==> config.mk <==
export PLATFORM = asap7
export DESIGN_NAME = hex_7seg_scanner
export DESIGN_NICKNAME = d
export VERILOG_FILES = /design/src/rtl/hex_7seg_scanner.sv
export SDC_FILE = /design/constraint.sdc
export NUM_CORES = 1
export LEC_CHECK = 0
export ABC_CLOCK_PERIOD_IN_PS = 350
export BUFFER_PORTS_ARGS = -buffer_cell BUFx2_ASAP7_75t_R
export CAP_MARGIN = 20
export CORE_ASPECT_RATIO = 0.9
export CORE_MARGIN = 1
export CORE_UTILIZATION = 38
export CORNER = BC
export DETAILED_ROUTE_END_ITERATION = 6
export GPL_TIMING_DRIVEN = 0
export PLACE_DENSITY = 0.53
export SYNTH_ARGS = -nofsm -noshare
export SYNTH_HDL_FRONTEND = slang
export SYNTH_SLANG_ARGS = --single-unit
export TNS_END_PERCENT = 20
==> constraint.sdc <==
# times in ps, capacitances in fF
create_clock -name i_Clk -period 350 [get_ports i_Clk]
set_input_delay 0 -clock i_Clk [delete_from_list [all_inputs] [get_ports i_Clk]]
set_output_delay 0 -clock i_Clk [all_outputs]
set_load 3 [all_outputs]
==> src/rtl/hex_7seg_scanner.sv <==
// Multiplexed hex display driver: tear-free load/commit of a multi-nibble
// value, round-robin digit scan with a dark gap at each slot start,
// optional leading-zero blanking and whole-display blink.
module hex_7seg_scanner #(
  parameter int NUM_DIGITS          = 2,
  parameter int CLKS_PER_DIGIT      = 25000,
  parameter int BLINK_CLKS          = 12500000,
  parameter int ACTIVE_LOW          = 1,
  parameter int BLANK_LEADING_ZEROS = 1
) (
  input  logic                    i_Clk,
  input  logic                    i_Rst_L,
  input  logic                    i_Load,
  input  logic [4*NUM_DIGITS-1:0] i_Value,
  input  logic                    i_Blink_En,
  output logic [6:0]              o_Segments,
  output logic [NUM_DIGITS-1:0]   o_Digit_En,
  output logic                    o_Pending
);

  localparam int CNT_W = (CLKS_PER_DIGIT > 1) ? $clog2(CLKS_PER_DIGIT) : 1;
  localparam int DIG_W = (NUM_DIGITS > 1) ? $clog2(NUM_DIGITS) : 1;
  localparam int BLK_W = (BLINK_CLKS > 1) ? $clog2(BLINK_CLKS) : 1;

  localparam logic [CNT_W-1:0] CNT_LAST = CNT_W'(CLKS_PER_DIGIT - 1);
  localparam logic [DIG_W-1:0] DIG_LAST = DIG_W'(NUM_DIGITS - 1);
  localparam logic [BLK_W-1:0] BLK_LAST = BLK_W'(BLINK_CLKS - 1);

  // XOR masks that turn positive-logic values into pin polarity; they
  // double as the "everything off" pin values.
  localparam logic                  POL     = (ACTIVE_LOW != 0);
  localparam logic [6:0]            SEG_OFF = {7{POL}};
  localparam logic [NUM_DIGITS-1:0] EN_OFF  = {NUM_DIGITS{POL}};

  logic [4*NUM_DIGITS-1:0] r_Shadow;
  logic [4*NUM_DIGITS-1:0] r_Display;
  logic [CNT_W-1:0]        r_Count;
  logic [DIG_W-1:0]        r_Digit;
  logic [BLK_W-1:0]        r_Blink_Cnt;
  logic                    r_Blink_Off;
  logic                    r_Pending;
  logic [6:0]              r_Segments;
  logic [NUM_DIGITS-1:0]   r_Digit_En;

  logic                    w_Slot_End;
  logic                    w_Frame_End;
  logic [NUM_DIGITS-1:0]   w_Blank;
  logic [6:0]              w_Seg_Pos;
  logic [NUM_DIGITS-1:0]   w_En_Pos;

  // Positive-logic {G,F,E,D,C,B,A} hex glyphs.
  function automatic logic [6:0] f_decode(input logic [3:0] nib);
    case (nib)
      4'h0:    f_decode = 7'h3F;
      4'h1:    f_decode = 7'h06;
      4'h2:    f_decode = 7'h5B;
      4'h3:    f_decode = 7'h4F;
      4'h4:    f_decode = 7'h66;
      4'h5:    f_decode = 7'h6D;
      4'h6:    f_decode = 7'h7D;
      4'h7:    f_decode = 7'h07;
      4'h8:    f_decode = 7'h7F;
      4'h9:    f_decode = 7'h6F;
      4'hA:    f_decode = 7'h77;
      4'hB:    f_decode = 7'h7C;
      4'hC:    f_decode = 7'h39;
      4'hD:    f_decode = 7'h5E;
      4'hE:    f_decode = 7'h79;
      default: f_decode = 7'h71;
    endcase
  endfunction

  assign w_Slot_End  = (r_Count == CNT_LAST);
  assign w_Frame_End = w_Slot_End && (r_Digit == DIG_LAST);

  // Slot timer and round-robin digit pointer.
  always_ff @(posedge i_Clk) begin
    if (!i_Rst_L) begin
      r_Count <= '0;
      r_Digit <= '0;
    end else if (w_Slot_End) begin
      r_Count <= '0;
      r_Digit <= (r_Digit == DIG_LAST) ? '0 : r_Digit + DIG_W'(1);
    end else begin
      r_Count <= r_Count + CNT_W'(1);
    end
  end

  // Shadow/display pair: loads wait in the shadow and only reach the
  // display at a frame boundary, so a frame never mixes old and new digits.
  always_ff @(posedge i_Clk) begin
    if (!i_Rst_L) begin
      r_Shadow  <= '0;
      r_Display <= '0;
      r_Pending <= 1'b0;
    end else if (i_Load && w_Frame_End) begin
      r_Shadow  <= i_Value;
      r_Display <= i_Value;
      r_Pending <= 1'b0;
    end else if (i_Load) begin
      r_Shadow  <= i_Value;
      r_Pending <= 1'b1;
    end else if (w_Frame_End && r_Pending) begin
      r_Display <= r_Shadow;
      r_Pending <= 1'b0;
    end
  end

  // Blink phase timer; held cleared while disabled so enabling starts lit.
  always_ff @(posedge i_Clk) begin
    if (!i_Rst_L || !i_Blink_En) begin
      r_Blink_Cnt <= '0;
      r_Blink_Off <= 1'b0;
    end else if (r_Blink_Cnt == BLK_LAST) begin
      r_Blink_Cnt <= '0;
      r_Blink_Off <= ~r_Blink_Off;
    end else begin
      r_Blink_Cnt <= r_Blink_Cnt + BLK_W'(1);
    end
  end

  // Digit k>0 is blank when it and every more-significant nibble are zero.
  always_comb begin : lz_blank
    logic v_zero_run;
    v_zero_run = 1'b1;
    w_Blank    = '0;
    for (int k = NUM_DIGITS - 1; k >= 1; k--) begin
      v_zero_run = v_zero_run && (r_Display[4*k +: 4] == 4'h0);
      w_Blank[k] = v_zero_run && (BLANK_LEADING_ZEROS != 0);
    end
  end

  // Positive-logic segment and enable values for the current slot.
  always_comb begin
    w_Seg_Pos = f_decode(r_Display[4*r_Digit +: 4]);
    if (w_Blank[r_Digit] || r_Blink_Off) begin
      w_Seg_Pos = 7'h00;
    end
    w_En_Pos = '0;
    if (r_Count != '0) begin
      w_En_Pos[r_Digit] = 1'b1;
    end
  end

  // Output registers with pin polarity applied.
  always_ff @(posedge i_Clk) begin
    if (!i_Rst_L) begin
      r_Segments <= SEG_OFF;
      r_Digit_En <= EN_OFF;
    end else begin
      r_Segments <= w_Seg_Pos ^ SEG_OFF;
      r_Digit_En <= w_En_Pos ^ EN_OFF;
    end
  end

  assign o_Segments = r_Segments;
  assign o_Digit_En = r_Digit_En;
  assign o_Pending  = r_Pending;

endmodule

* Word level (Yosys, flattened, before mapping)
Memory sizes are Yosys's and may differ from the RTL's.
Index checks and enable logic that the tools add are counted.
** Word-level totals
- Input port bits :: 12
- Memories :: 1
- Register bits :: 67
- Logic and storage cells :: 54
- Output and inout port bits :: 10
- Memory bits (read-only) :: 112
** Cells by class
- Shifts and indexed selects :: 1
- $add $sub $neg :: 3
- Bitwise gates (word level) :: 4
- Mux-type cells :: 14
- Reductions and logical operators :: 17
- Magnitude comparators :: 2
- Eq/ne operators :: 3
** Memory list
- (no name shown) :: depth 16, width 7, read ports 1, clocked after memory_dff 0, write ports 0, line 53 : case (nib)
** Operators by type and width (count)
- two-way mux 8 bit :: 5
- adder 24 x 1 -> 24 bit (second input constant) :: 1
- equality test 24 bit (second input constant) :: 1
- adder 15 x 1 -> 15 bit (second input constant) :: 1
- equality test 15 bit (second input constant) :: 1
- nonzero test 15 bit :: 1
- indexed part select 8 x 4 -> 4 bit :: 1
- two-way mux 7 bit :: 1
- inverter 7 bit :: 1
- two-way mux 1 bit :: 6
- nonzero test 2 bit :: 3
- OR reduction 2 bit :: 3
- logical AND 1 bit :: 4
- zero test 4 bit :: 1
- zero test 1 bit :: 2
- logical OR 1 bit :: 2
- < comparator 1 x 2 -> 1 bit (second input constant) :: 1
- two-way mux 2 bit :: 1
- != test 2 x 1 -> 1 bit (second input constant) :: 1
- inverter 1 bit :: 2
- inverter 2 bit :: 1
- AND reduction 2 bit :: 1
- adder 1 bit (second input constant) :: 1
- demux 1 bit (select 1 bit) :: 1
- greater-or-equal comparator 1 bit (second input constant) :: 1

* Depth between registers and ports, before layout
Gate-level depths: netlist (run 1).
- Word-level depth :: 6
- Mapped depth :: 7
- Mapped depth without buffers :: 5

* Worst setup path before layout (run 1)
Ideal clock, no wire load.
- Kind :: flip-flop to flip-flop
- Start point :: reg r_Blink_Cnt[0]
- End point :: reg r_Blink_Cnt[19]
- Clock period less this slack :: 230.4 ps
- Slack :: 119.6 ps
- Required time :: 335.0 ps
- Arrival time :: 215.4 ps
- Buffers on the path :: 2
- Cell stages (with the launch flop) :: 8
- Library setup time :: 15.0 ps
- Path through :: DFFHQNx1 > OR5x1 > BUFx3 > OR3x1 > OR4x1 > BUFx2 > XOR2x2 > AND2x2
** On the way
- Longest elaborated chain between the ends :: 2
- Elaborated cells between the ends (all ways) :: 3
- Classes of those cells :: add/sub (1); eq/ne (1); reduce/logical (1)
** RTL lines
- from (decl) :: line 39 : logic [BLK_W-1:0] r_Blink_Cnt;
- from (signal assigned) :: line 118 : r_Blink_Cnt <= r_Blink_Cnt + BLK_W'(1);
- branches (longest 2 deep; another with adder 24 x 1 -> 24 bit)
Several ways; the timed one is not identified.
A chain may end at the register's enable or synchronous reset.

* Worst setup path in the final report (run 1)
Same ends and word-level chain as after synthesis.

==> metrics.yaml, run 1 <==
sta:
  worst_slew_pin_slew_ps: 50.3
  rsz0062_at_grt: "no"
  fmax_mhz: 4180
  fin_crit_ps: 239
  slew_viol_final: 0
  fin_setup_tns_ps: 0
  period_share_pct: 68.4
  hold_viol: 0
  slew_headroom_pct: 84.3
  setup_viol_count_final: 0
  clock_skew_ps: 3.57
  whs_ps: 2.49
worst_setup_path:
  ff2ff_path_depth: 7
  critPathCaptureType: "flop"
  crit_type: "reg2reg"
  worstPathMaxFanout: 8
  cp-start-kind: "flop"
  cp.arrival_ps: 278
  worst_ep_required_time_ps: 389
min_path:
  holdCritPathClass: "in2reg"
  whs_path_depth: 4
detailed_routing:
  first_pass_iters: 4
  wl_m2_um: 343
  vias: 2873
  wl_per_cell_um: 1.53
  avgViaCountPerCell: 6.10
  wl_m4_um: 35
  first_iter_violations: 43
  wl_m3_um: 323
  drt_wl_total_um: 720
  postRouteAntennaNets: 0
  drc_errors: 0
floorplan:
  start_util_pct: 39.3
  die-area_um2: 165
  rows: 37
  core_um2: 114
  fp.dieW_um: 13.4
  die_y_um: 12.3
  io_pins: 22
power:
  switching_share_pct: 22.6
  net-switching-power_w: 0.000122
  ir_drop_mv: 2.78
  power_density_mw_per_mm2: 10400
  p_seq_share_pct: 55.2
  p_int_w: 0.000417
  leakagePower_nw: 32.8
  pwr-share-comb_pct: 7.2
  pwr-share-clk_pct: 37.6
synth:
  seq_area_frac_synth_pct: 43.6
  synth_cells: 334
  yosysWarnings: 1
  async_reset_ff_share_pct: 0
  syn_area_per_cell_um2: 0.134
  syn_nets: 346
  yosys.area_share.simple_pct: 32.4
  synth_comb_area_leader: "simple AND/OR/NAND/NOR gates"
  synth.cell_area_um2: 44.8
  synth-compound-area-share_pct: 15.1
  synth_fa_ha_area_share_pct: 0.293
  ys_types: 29
  synth_flop_cell: "DFFHQNx1"
  yosys.area_share.xor_xnor_pct: 4.30
  yosys_register_bits: 67
place:
  port_buffers: 21
  place.gp.congestion: 0.503
  dp_hpwl_um: 503
  dpl_cell_area_um2: 48.4
clock_network:
  insertion_delay_ps: 47
  clkSinkCount: 67
  root_buffer: "BUFx4"
  clkTransAtPathRegs_ps: 17
  cts_buffers: 9
  cts_max_level: 3
  cts_tree: "built"
  clockBufferDepth: 2
final_layout:
  multi_input_area_um2: 23.3
  diodes: 0
  nets: 404
  postLayoutCoreUtil_pct: 45.7
  synthToLayoutAreaGrowth_pct: 16.1
  layout_common_cells: "67 x DFFHQNx1, 62 x BUFx2, 33 x AND2x2"
  regArea_um2: 19.5
  fillers: 577
  fin_area_um2: 52.0
  layout-drive-gt1-share_pct: 42.1
  final_common_cell: "DFFHQNx1"
status:
  status: "finished, final reports clean"
global_route:
  grt_pass1_wl_um: 1220
  grt_pass1_vias: 2786
  track_usage_pct: 5.77
  grt_max_degree: 11
  overflow: 0
job:
  drv_cap: 0
==> synth_stat cells (2+ instances only) <==
library cell	instances	area (um2)
NAND2x1	23	2.01
AOI21x1	3	0.350
XOR2x2	9	1.44
DFFHQNx1	67	19.5
OR3x1	17	1.49
AND3x1	30	2.62
BUFx2	11	0.802
INVx1	18	0.787
OAI21x1	12	1.40
AND2x2	33	2.89
XNOR2x2	3	0.481
AND4x1	5	0.510
NOR2x1	24	2.10
OA21x2	23	2.35
BUFx3	2	0.175
AO221x1	6	0.875
OR5x1	5	0.583
AO21x1	11	0.962
OA211x2	7	0.816
OR4x1	8	0.816
OR2x2	9	0.787
==> path summary, 6_finish.rpt <==
check                                startpoint              end  slack (ps)
worst min register to register  r_Blink_Cnt[18]  r_Blink_Cnt[18]          45
worst max register to register   r_Blink_Cnt[0]  r_Blink_Cnt[19]         111
worst max-delay path             r_Blink_Cnt[0]  r_Blink_Cnt[19]         111
worst min-delay path                     i_Load      r_Shadow[6]           2
==> registers in the layout, summed over array words and instances (netlist names) <==
| signal | flops |
|---|---|
| o_Digit_En | 2 |
| o_Pending | 1 |
| o_Segments | 7 |
| r_Blink_Cnt | 24 |
| r_Blink_Off | 1 |
| r_Count | 15 |
| r_Digit | 1 |
| r_Display | 8 |
| r_Shadow | 8 |
==> critical path, stage by stage (launching register included) <==
cell,delay (ps)
DFFHQNx1,50
OR5x1,32
BUFx3,19
OR3x1,36
OR4x1,30
BUFx2,22
XOR2x2,27
AND2x2,14
==> metal layers <==
metal / track usage (%) / share of wire (%)
M2: 13.5 / 48
M3: 10.7 / 45
M4: 2.43 / 4.9
M5: 1.76 / 2.2
M6: 0 / 0
M7: 0 / 0
==> per-stage QoR <==
stage	power [W]	cells	setup slack, ps
2_1_floorplan	0.000332	334	120
3_3_place_gp	0.000341	429	109
3_5_place_dp	0.000341	429	108
4_1_cts	0.000544	471	111
5_1_grt	0.000555	471	106
6_report	0.000539	471	111
==> cell type report <==
cell class,count,share of cell area (%)
inverters,18,1.51
clock buffers,15,3.00
flip-flops and latches,67,37.6
repair buffers,47,6.59
multi-input cells,235,44.9
plain buffers,14,2.16
clock inverters,1,0.140
well taps,74,4.15
==> cell families (layout without fill, tap and decap cells) <==
logic type	Yosys count	after routing
DFF	67	67
xor gates and xnor gates	12	12
adders and majority gates	1	1
buffers and inverters	32	95
and+or+nand+nor	160	160
AOI/OAI and AO/OA	62	62
==> power groups by stage <==
stage                     clock network, W  registers [W]  logic (W)
after global routing              0.000217       0.000298  0.0000409
after detailed placement                 0       0.000308  0.0000333
final                             0.000203       0.000298  0.0000387
after CTS                         0.000207       0.000298  0.0000391
after global placement                   0       0.000308  0.0000332
after floorplan                          0       0.000307  0.0000253
==> timing repair <==
| item | CTS | global route |
|---|---|---|
| setup buffers | 0 | 0 |
| endpoints found under the hold margin | 34 | 0 |
| hold buffers | 26 | 0 |
| resized for setup | 0 | 0 |
No activity file was read; power rests on OpenSTA's default activity.
==> run 2, diff against run 1 <==
ABC_AREA = 1   (was not set)
ABC_CLOCK_PERIOD_IN_PS = 220   (was 350)
PLACE_DENSITY = 0.55   (was 0.53)
clock period = 220 ps   (was 350 ps; I/O delays follow)
==> metrics.yaml, run 2 <==
worst_setup_path:
  r2r-start: "r_Blink_Cnt[18]"  # was r_Blink_Cnt[0]
  ff2ff_setup_slack_ps: 15  # was 111 ps
  worst_ep_required_time_ps: 259  # was 389 ps
  timing.rr.end: "r_Blink_Cnt[13]"  # was r_Blink_Cnt[19]
  crit_family: "simple AND/OR/NAND/NOR gates"  # unchanged
  cp_slowest_stage_delay_ps: 52  # was 50 ps
  crit_type: "reg2reg"  # unchanged
  cp-start-kind: "flop"  # unchanged
  critPathLaunch: "r_Blink_Cnt[18]"  # was r_Blink_Cnt[0]
  cp_slowest_cell: "DFFHQNx1"  # unchanged
  ff2ff_path_depth: 8  # was 7
  cp.arrival_ps: 244  # was 278 ps
  cp.depth: 8  # was 7
  worstPathMaxFanout: 10  # was 8
  critPathCaptureType: "flop"  # unchanged
  crit_path_cell_trace: "NOR2x2 -> NAND3x1 -> INVx2 -> NAND2x1 -> NOR2x1 -> AOI21x1 -> BUFx6f -> AND3x2"  # was OR5x1 -> BUFx3 -> OR3x1 -> OR4x1 -> BUFx2 -> XOR2x2 -> AND2x2
  crit_end: "r_Blink_Cnt[13]"  # was r_Blink_Cnt[19]
  crit_buf_inv: 2  # unchanged
sta:
  setup_viol_count_final: 0  # unchanged
  rsz0062_at_grt: "no"  # unchanged
  period_share_pct: 93.0  # was 68.4%
  slew_viol_final: 0  # unchanged
  slew_headroom_pct: 74.1  # was 84.3%
  fin_crit_ps: 205  # was 239 ps
  clock_skew_ps: 2.66  # was 3.57 ps
  hold_viol: 0  # unchanged
  fin_setup_tns_ps: 0  # unchanged
  worst_slew_pin_slew_ps: 82.8  # was 50.3 ps
  fmax_mhz: 4890  # was 4180 MHz
synth:
  synth_top_cell_area_share_pct: 35.3  # was 43.6%
  syn_area_per_cell_um2: 0.126  # was 0.134 um2
  ys_top_cells_by_area: "DFFHQNx1 35%, NAND2x1 9.5%, NOR2x1 8.7%"  # was DFFHQNx1 44%, AND2x2 6.4%, AND3x1 5.9%
  seq_area_frac_synth_pct: 35.3  # was 43.6%
  yosys.area.top_type: "DFFHQNx1"  # unchanged
  yosys-top-cells-count: "67 x DFFHQNx1, 61 x INVx1, 60 x NAND2x1"  # was 67 x DFFHQNx1, 33 x AND2x2, 30 x AND3x1
  synth.cell_area_um2: 55.3  # was 44.8 um2
  syn_nets: 450  # was 346
  async_reset_ff_share_pct: 0  # unchanged
  synth_flop_cell: "DFFHQNx1"  # unchanged
  synth_cells: 438  # was 334
  yosysWarnings: 1  # unchanged
  yosys_register_bits: 67  # unchanged
  yosysMostFrequentCell: "DFFHQNx1"  # unchanged
  ys_types: 33  # was 29
power:
  leakagePower_nw: 38.6  # was 32.8 nW
  p_int_w: 0.000690  # was 0.000417 W
  net-switching-power_w: 0.000216  # was 0.000122 W
  p_seq_share_pct: 52.0  # was 55.2%
  ir_drop_mv: 5.12  # was 2.78 mV
  power_density_mw_per_mm2: 14200  # was 10400 mW/mm2
  pwr-share-comb_pct: 8.0  # was 7.2%
  switching_share_pct: 23.9  # was 22.6%
  pwr-share-clk_pct: 40.0  # was 37.6%
final_layout:
  synthToLayoutAreaGrowth_pct: 15.7  # was 16.1%
  layout_common_cells: "67 x DFFHQNx1, 65 x BUFx2, 61 x INVx1"  # was 67 x DFFHQNx1, 62 x BUFx2, 33 x AND2x2
  final_common_cell: "DFFHQNx1"  # unchanged
  postLayoutCoreUtil_pct: 44.5  # was 45.7%
  nets: 521  # was 404
  largest_registers: "r_Blink_Cnt (24), r_Count (15)"  # unchanged
  top_register: "r_Blink_Cnt"  # unchanged
  diodes: 0  # unchanged
  fin_area_um2: 64.0  # was 52.0 um2
  largest_reg_flops: 24  # unchanged
  layout-drive-gt1-share_pct: 29.0  # was 42.1%
detailed_routing:
  vias: 3452  # was 2873
  first_pass_iters: 4  # unchanged
  wl_m3_um: 397  # was 323 um
  wl_m2_um: 387  # was 343 um
  wl_per_cell_um: 1.41  # was 1.53 um
  postRouteAntennaNets: 0  # unchanged
  avgViaCountPerCell: 5.77  # was 6.10
  drt_wl_total_um: 843  # was 720 um
  drc_errors: 0  # unchanged
  first_iter_violations: 55  # was 43
  wl_m4_um: 45  # was 35 um
floorplan:
  die-area_um2: 198  # was 165 um2
  core_um2: 144  # was 114 um2
  die_y_um: 13.4  # was 12.3 um
  rows: 42  # was 37
  io_pins: 22  # unchanged
  fp.dieW_um: 14.7  # was 13.4 um
  start_util_pct: 38.5  # was 39.3%
global_route:
  track_usage_pct: 5.87  # was 5.77%
  grt_pass1_wl_um: 1500  # was 1220 um
  grt_max_degree: 12  # was 11
  grt_pass1_vias: 3427  # was 2786
  overflow: 0  # unchanged
status:
  status: "finished, final reports clean"  # unchanged
place:
  place.gp.congestion: 0.501  # was 0.503
  dpl_cell_area_um2: 59.3  # was 48.4 um2
  port_buffers: 20  # was 21
  dp_hpwl_um: 645  # was 503 um
clock_network:
  clkSinkCount: 67  # unchanged
  root_buffer: "BUFx4"  # unchanged
  holdBufCountCts: 40  # was 26
  cts_max_level: 3  # unchanged
  clkTransAtPathRegs_ps: 17  # about the same
  cts_tree: "built"  # unchanged
  clockBufferDepth: 2  # unchanged
  post-cts-setup-buffers: 0  # unchanged
  cts_buffers: 9  # unchanged
  insertion_delay_ps: 47  # about the same
  cts-resized-gates: 0  # unchanged
job:
  drv_cap: 0  # unchanged
min_path:
  holdCritPathClass: "in2reg"  # unchanged
run 2: changes by cell type in the layout (fill, tap and decap cells not counted), moves of 14 or more:
| cell | change |
|---|---|
| AND2x2 | -18 |
| AOI21x1 | +23 |
| INVx1 | +43 |
| NAND2x1 | +37 |
| NAND3x1 | +14 |
| NOR2x1 | +31 |
| OA21x2 | -14 |
run 2: cells by family (layout without fill, tap and decap cells):
kind of cell | after synthesis | after routing | synth area share (%)
buf+inv | 77 | 153 | 7.51
xor+xnor | 5 | 5 | 1.45
flops | 67 | 67 | 35.3
simple gates | 220 | 220 | 41.1
compound gates | 69 | 69 | 14.7
run 2: area by class of cell:
type / count / area (um2)
Clock inverter: 2 / 0.175
Sequential cell: 67 / 19.5
Fill cell: 729 / 79.9
Clock buffer: 14 / 1.69
Tap cell: 84 / 2.45
Timing Repair Buffer: 60 / 4.37
Buffer: 10 / 1.02
Multi-Input combinational cell: 294 / 31.7
Inverter: 67 / 3.13
run 2: worst min-delay path by stage:
stage / start / to / slack [ps] / cells after the start
finish: i_Load / r_Display[0] / 5 / 6
global route: i_Load / r_Display[5] / 3 / 6
CTS: i_Value[2] / r_Display[2] / 3 / 7
detailed placement: i_Value[2] / r_Shadow[2] / 21 / 3
global placement: i_Value[2] / r_Shadow[2] / 20 / 3
floorplan: i_Value[0] / r_Shadow[0] / 7 / 2
run 2: worst min-delay path: cells and delay by family:
family | cells | cell delay [ps]
AO/OA/AOI/OAI | 1 | 7
AND/OR/NAND/NOR | 3 | 26
buffers and inverters | 2 | 29
run 2: power groups by stage:
stage                     registers, W  logic [W]  clock network [W]
after floorplan               0.000487  0.0000441                  0
after global routing          0.000472  0.0000769           0.000388
after CTS                     0.000472  0.0000728           0.000372
after global placement        0.000488  0.0000569                  0
final                         0.000472  0.0000723           0.000362
after detailed placement      0.000488  0.0000571                  0
run 2: stage by stage:
step	hold WS, ps	power [W]	worst slack [ps]	instances
final	4.50	0.000906	15.5	598
after global routing	2.71	0.000937	7.49	598
after CTS	2.68	0.000916	16.9	598
after detailed placement	20.7	0.000545	13.5	542
after global placement	20.5	0.000545	14.1	542
after floorplan	7.23	0.000531	31.0	438
run 2: routing by layer:
layer	track usage (%)	vias up	part of all wire, %
M5	1.47	0	1.4
M7	0	-	0
M6	0	0	0
M1	-	1539	-
M2	13.2	1816	46
M3	11.3	77	47
M4	2.76	20	5.3
==> run 3, diff against run 2 <==
ABC_CLOCK_PERIOD_IN_PS = 170   (was 220)
CTS_BUF_LIST = BUFx8_ASAP7_75t_R BUFx16f_ASAP7_75t_R   (was not set)
clock period = 170 ps   (was 220 ps; I/O delays follow)
==> metrics.yaml, run 3 (same netlist as run 2, synthesis figures left out) <==
final_layout:
  synthToLayoutAreaGrowth_pct: 23.2  # was 15.7%
  final_common_cell: "DFFHQNx1"  # unchanged
  nets: 550  # was 521
  largest_reg_flops: 24  # unchanged
  fin_cells: 627  # was 598
  top_register: "r_Blink_Cnt"  # unchanged
  diodes: 0  # unchanged
  layout_common_cells: "61 x DFFHQNx1, 58 x INVx1, 55 x NAND2x1"  # was 67 x DFFHQNx1, 65 x BUFx2, 61 x INVx1
  largest_registers: "r_Blink_Cnt (24), r_Count (15)"  # unchanged
  layout-drive-gt1-share_pct: 35.9  # was 29.0%
status:
  violations: "setup timing"
  status: "complete, but fails checks"  # was finished, final reports clean
sta:
  setup_viol_count_final: 42  # was 0
  rsz0062_at_grt: "yes"  # was no
  fin_crit_ps: 179  # was 205 ps
  hold_viol: 0  # unchanged
  setup_ws_ps: -9.47  # was 15.5 ps
  fin_setup_tns_ps: -174  # was 0 ps
  worst_slew_pin_slew_ps: 82.4  # was 82.8 ps
  slew_viol_final: 0  # unchanged
  clock_skew_ps: 2.40  # was 2.66 ps
  slew_headroom_pct: 74.3  # was 74.1%
  fmax_mhz: 5570  # was 4890 MHz
  period_share_pct: 106  # was 93.0%
min_path:
  holdCritPathClass: "in2reg"  # unchanged
global_route:
  grt_pass1_wl_um: 1560  # was 1500 um
  grt_max_degree: 12  # unchanged
  overflow: 0  # unchanged
  grt_pass1_vias: 3475  # was 3427
  track_usage_pct: 6.11  # was 5.87%
detailed_routing:
  wl_per_cell_um: 1.43  # was 1.41 um
  postRouteAntennaNets: 0  # unchanged
  first_pass_iters: 2  # was 4
  drt_wl_total_um: 897  # was 843 um
  avgViaCountPerCell: 5.84  # was 5.77
  first_iter_violations: 39  # was 55
  drc_errors: 0  # unchanged
  vias: 3660  # was 3452
floorplan:
  fp.dieW_um: 14.7  # unchanged
  start_util_pct: 38.5  # unchanged
  io_pins: 22  # unchanged
  rows: 42  # unchanged
  core_um2: 144  # unchanged
  die-area_um2: 198  # unchanged
  die_y_um: 13.4  # unchanged
worst_setup_path:
  crit_type: "reg2reg"  # unchanged
  crit_buf_inv: 1  # was 2
  crit_family: "simple AND/OR/NAND/NOR gates"  # unchanged
  cp.arrival_ps: 212  # was 244 ps
  cp_slowest_cell: "DFFHQNx1"  # unchanged
  cp-start-kind: "flop"  # unchanged
  cp_slowest_stage_delay_ps: 47  # was 52 ps
  critPathCaptureType: "flop"  # unchanged
  crit_path_cell_trace: "NOR2x2 -> NAND3x2 -> NOR3x1 -> AOI21x1 -> BUFx3 -> AND3x4"  # was NOR2x2 -> NAND3x1 -> INVx2 -> NAND2x1 -> NOR2x1 -> AOI21x1 -> BUFx6f -> AND3x2
  worst_ep_required_time_ps: 202  # was 259 ps
  worstPathMaxFanout: 5  # was 10
clock_network:
  cts_buffers: 9  # unchanged
  root_buffer: "BUFx8"  # was BUFx4
  insertion_delay_ps: 41  # was 47 ps
  cts_max_level: 3  # unchanged
  clkTransAtPathRegs_ps: 11  # was 17 ps
  cts_tree: "built"  # unchanged
  clkSinkCount: 67  # unchanged
  clockBufferDepth: 2  # unchanged
power:
  ir_drop_mv: 7.23  # was 5.12 mV
  power_density_mw_per_mm2: 18300  # was 14200 mW/mm2
  leakagePower_nw: 45.5  # was 38.6 nW
place:
  port_buffers: 20  # unchanged
  place_ws_ps: -33.3  # was 13.5 ps
  dp_hpwl_um: 641  # was 645 um
  place_inst: 542  # unchanged
  place.gp.congestion: 0.503  # was 0.501
job:
  drv_cap: 0  # unchanged
-- run 3: cell types whose count changed in the layout (fill, tap and decap cells not counted), sizes merged --
cell,before,now
BUF,84,111
INV,69,71
-- run 3: worst paths after layout --
kind	depth (start not counted)	slack, ps	start	endpoint
setup reg to reg	6	-9	r_Blink_Cnt[2]	r_Blink_Cnt[6]
hold / removal	5	1	i_Value[1]	r_Shadow[1]
setup / recovery	6	-9	r_Blink_Cnt[2]	r_Blink_Cnt[6]
hold reg to reg	1	42	r_Count[0]	r_Count[0]
-- run 3: metal layers --
| layer | GRT usage [%] | part of all wire [%] | wire (um) | vias up |
|---|---|---|---|---|
| M1 | - | - | - | 1596 |
| M2 | 14.0 | 45 | 406 | 1964 |
| M3 | 11.7 | 48 | 430 | 81 |
| M4 | 2.88 | 4.8 | 43 | 19 |
| M5 | 1.28 | 1.9 | 17 | 0 |
| M6 | 0 | 0 | 0 | 0 |
| M7 | 0 | 0 | 0 | - |
-- run 3: worst register-to-register path, stage delays in order, from the launching register on --
cell and delay, ps:
DFFHQNx1 47, NOR2x2 17, NAND3x2 25, NOR3x1 14
AOI21x1 24, BUFx3 25, AND3x4 21
-- run 3: through the flow --
stage                     hold slack, ps  utilization [%]  area, um2  power (W)
after floorplan                     7.23                -       55.4   0.000688
after global placement              20.5             41.2       59.3   0.000705
after detailed placement            20.6             41.2       59.3   0.000705
after CTS                         0.0245             46.1       66.4    0.00126
after global routing               0.596             47.4       68.2    0.00129
final                               1.25             47.4       68.2    0.00125
-- run 3: repair_timing --
| action | in CTS | in global routing |
|---|---|---|
| setup buffers | 24 | 18 |
| pin swaps | 25 | 17 |
| endpoints found under the setup margin | 52 | 52 |
| cloned | 1 | 0 |
| gates resized for setup | 18 | 7 |
| hold buffers | 26 | 0 |
| hold endpoints to repair | 22 | 0 |
-- run 3: cell type report --
type	count	area, um2
Fill cell	748	75.7
Clock buffer	12	2.10
Timing Repair Buffer	89	7.17
Clock inverter	4	0.204
Multi-Input combinational cell	294	32.3
Inverter	67	3.25
Tap cell	84	2.45
Buffer	10	1.14
Sequential cell	67	19.6
-- run 3: where the power goes --
part           total (W)  switching [W]  internal (W)
registers       0.000613     0.00000785      0.000606
logic          0.0000930      0.0000507     0.0000423
clock network   0.000544       0.000220      0.000323
total            0.00125       0.000279      0.000971
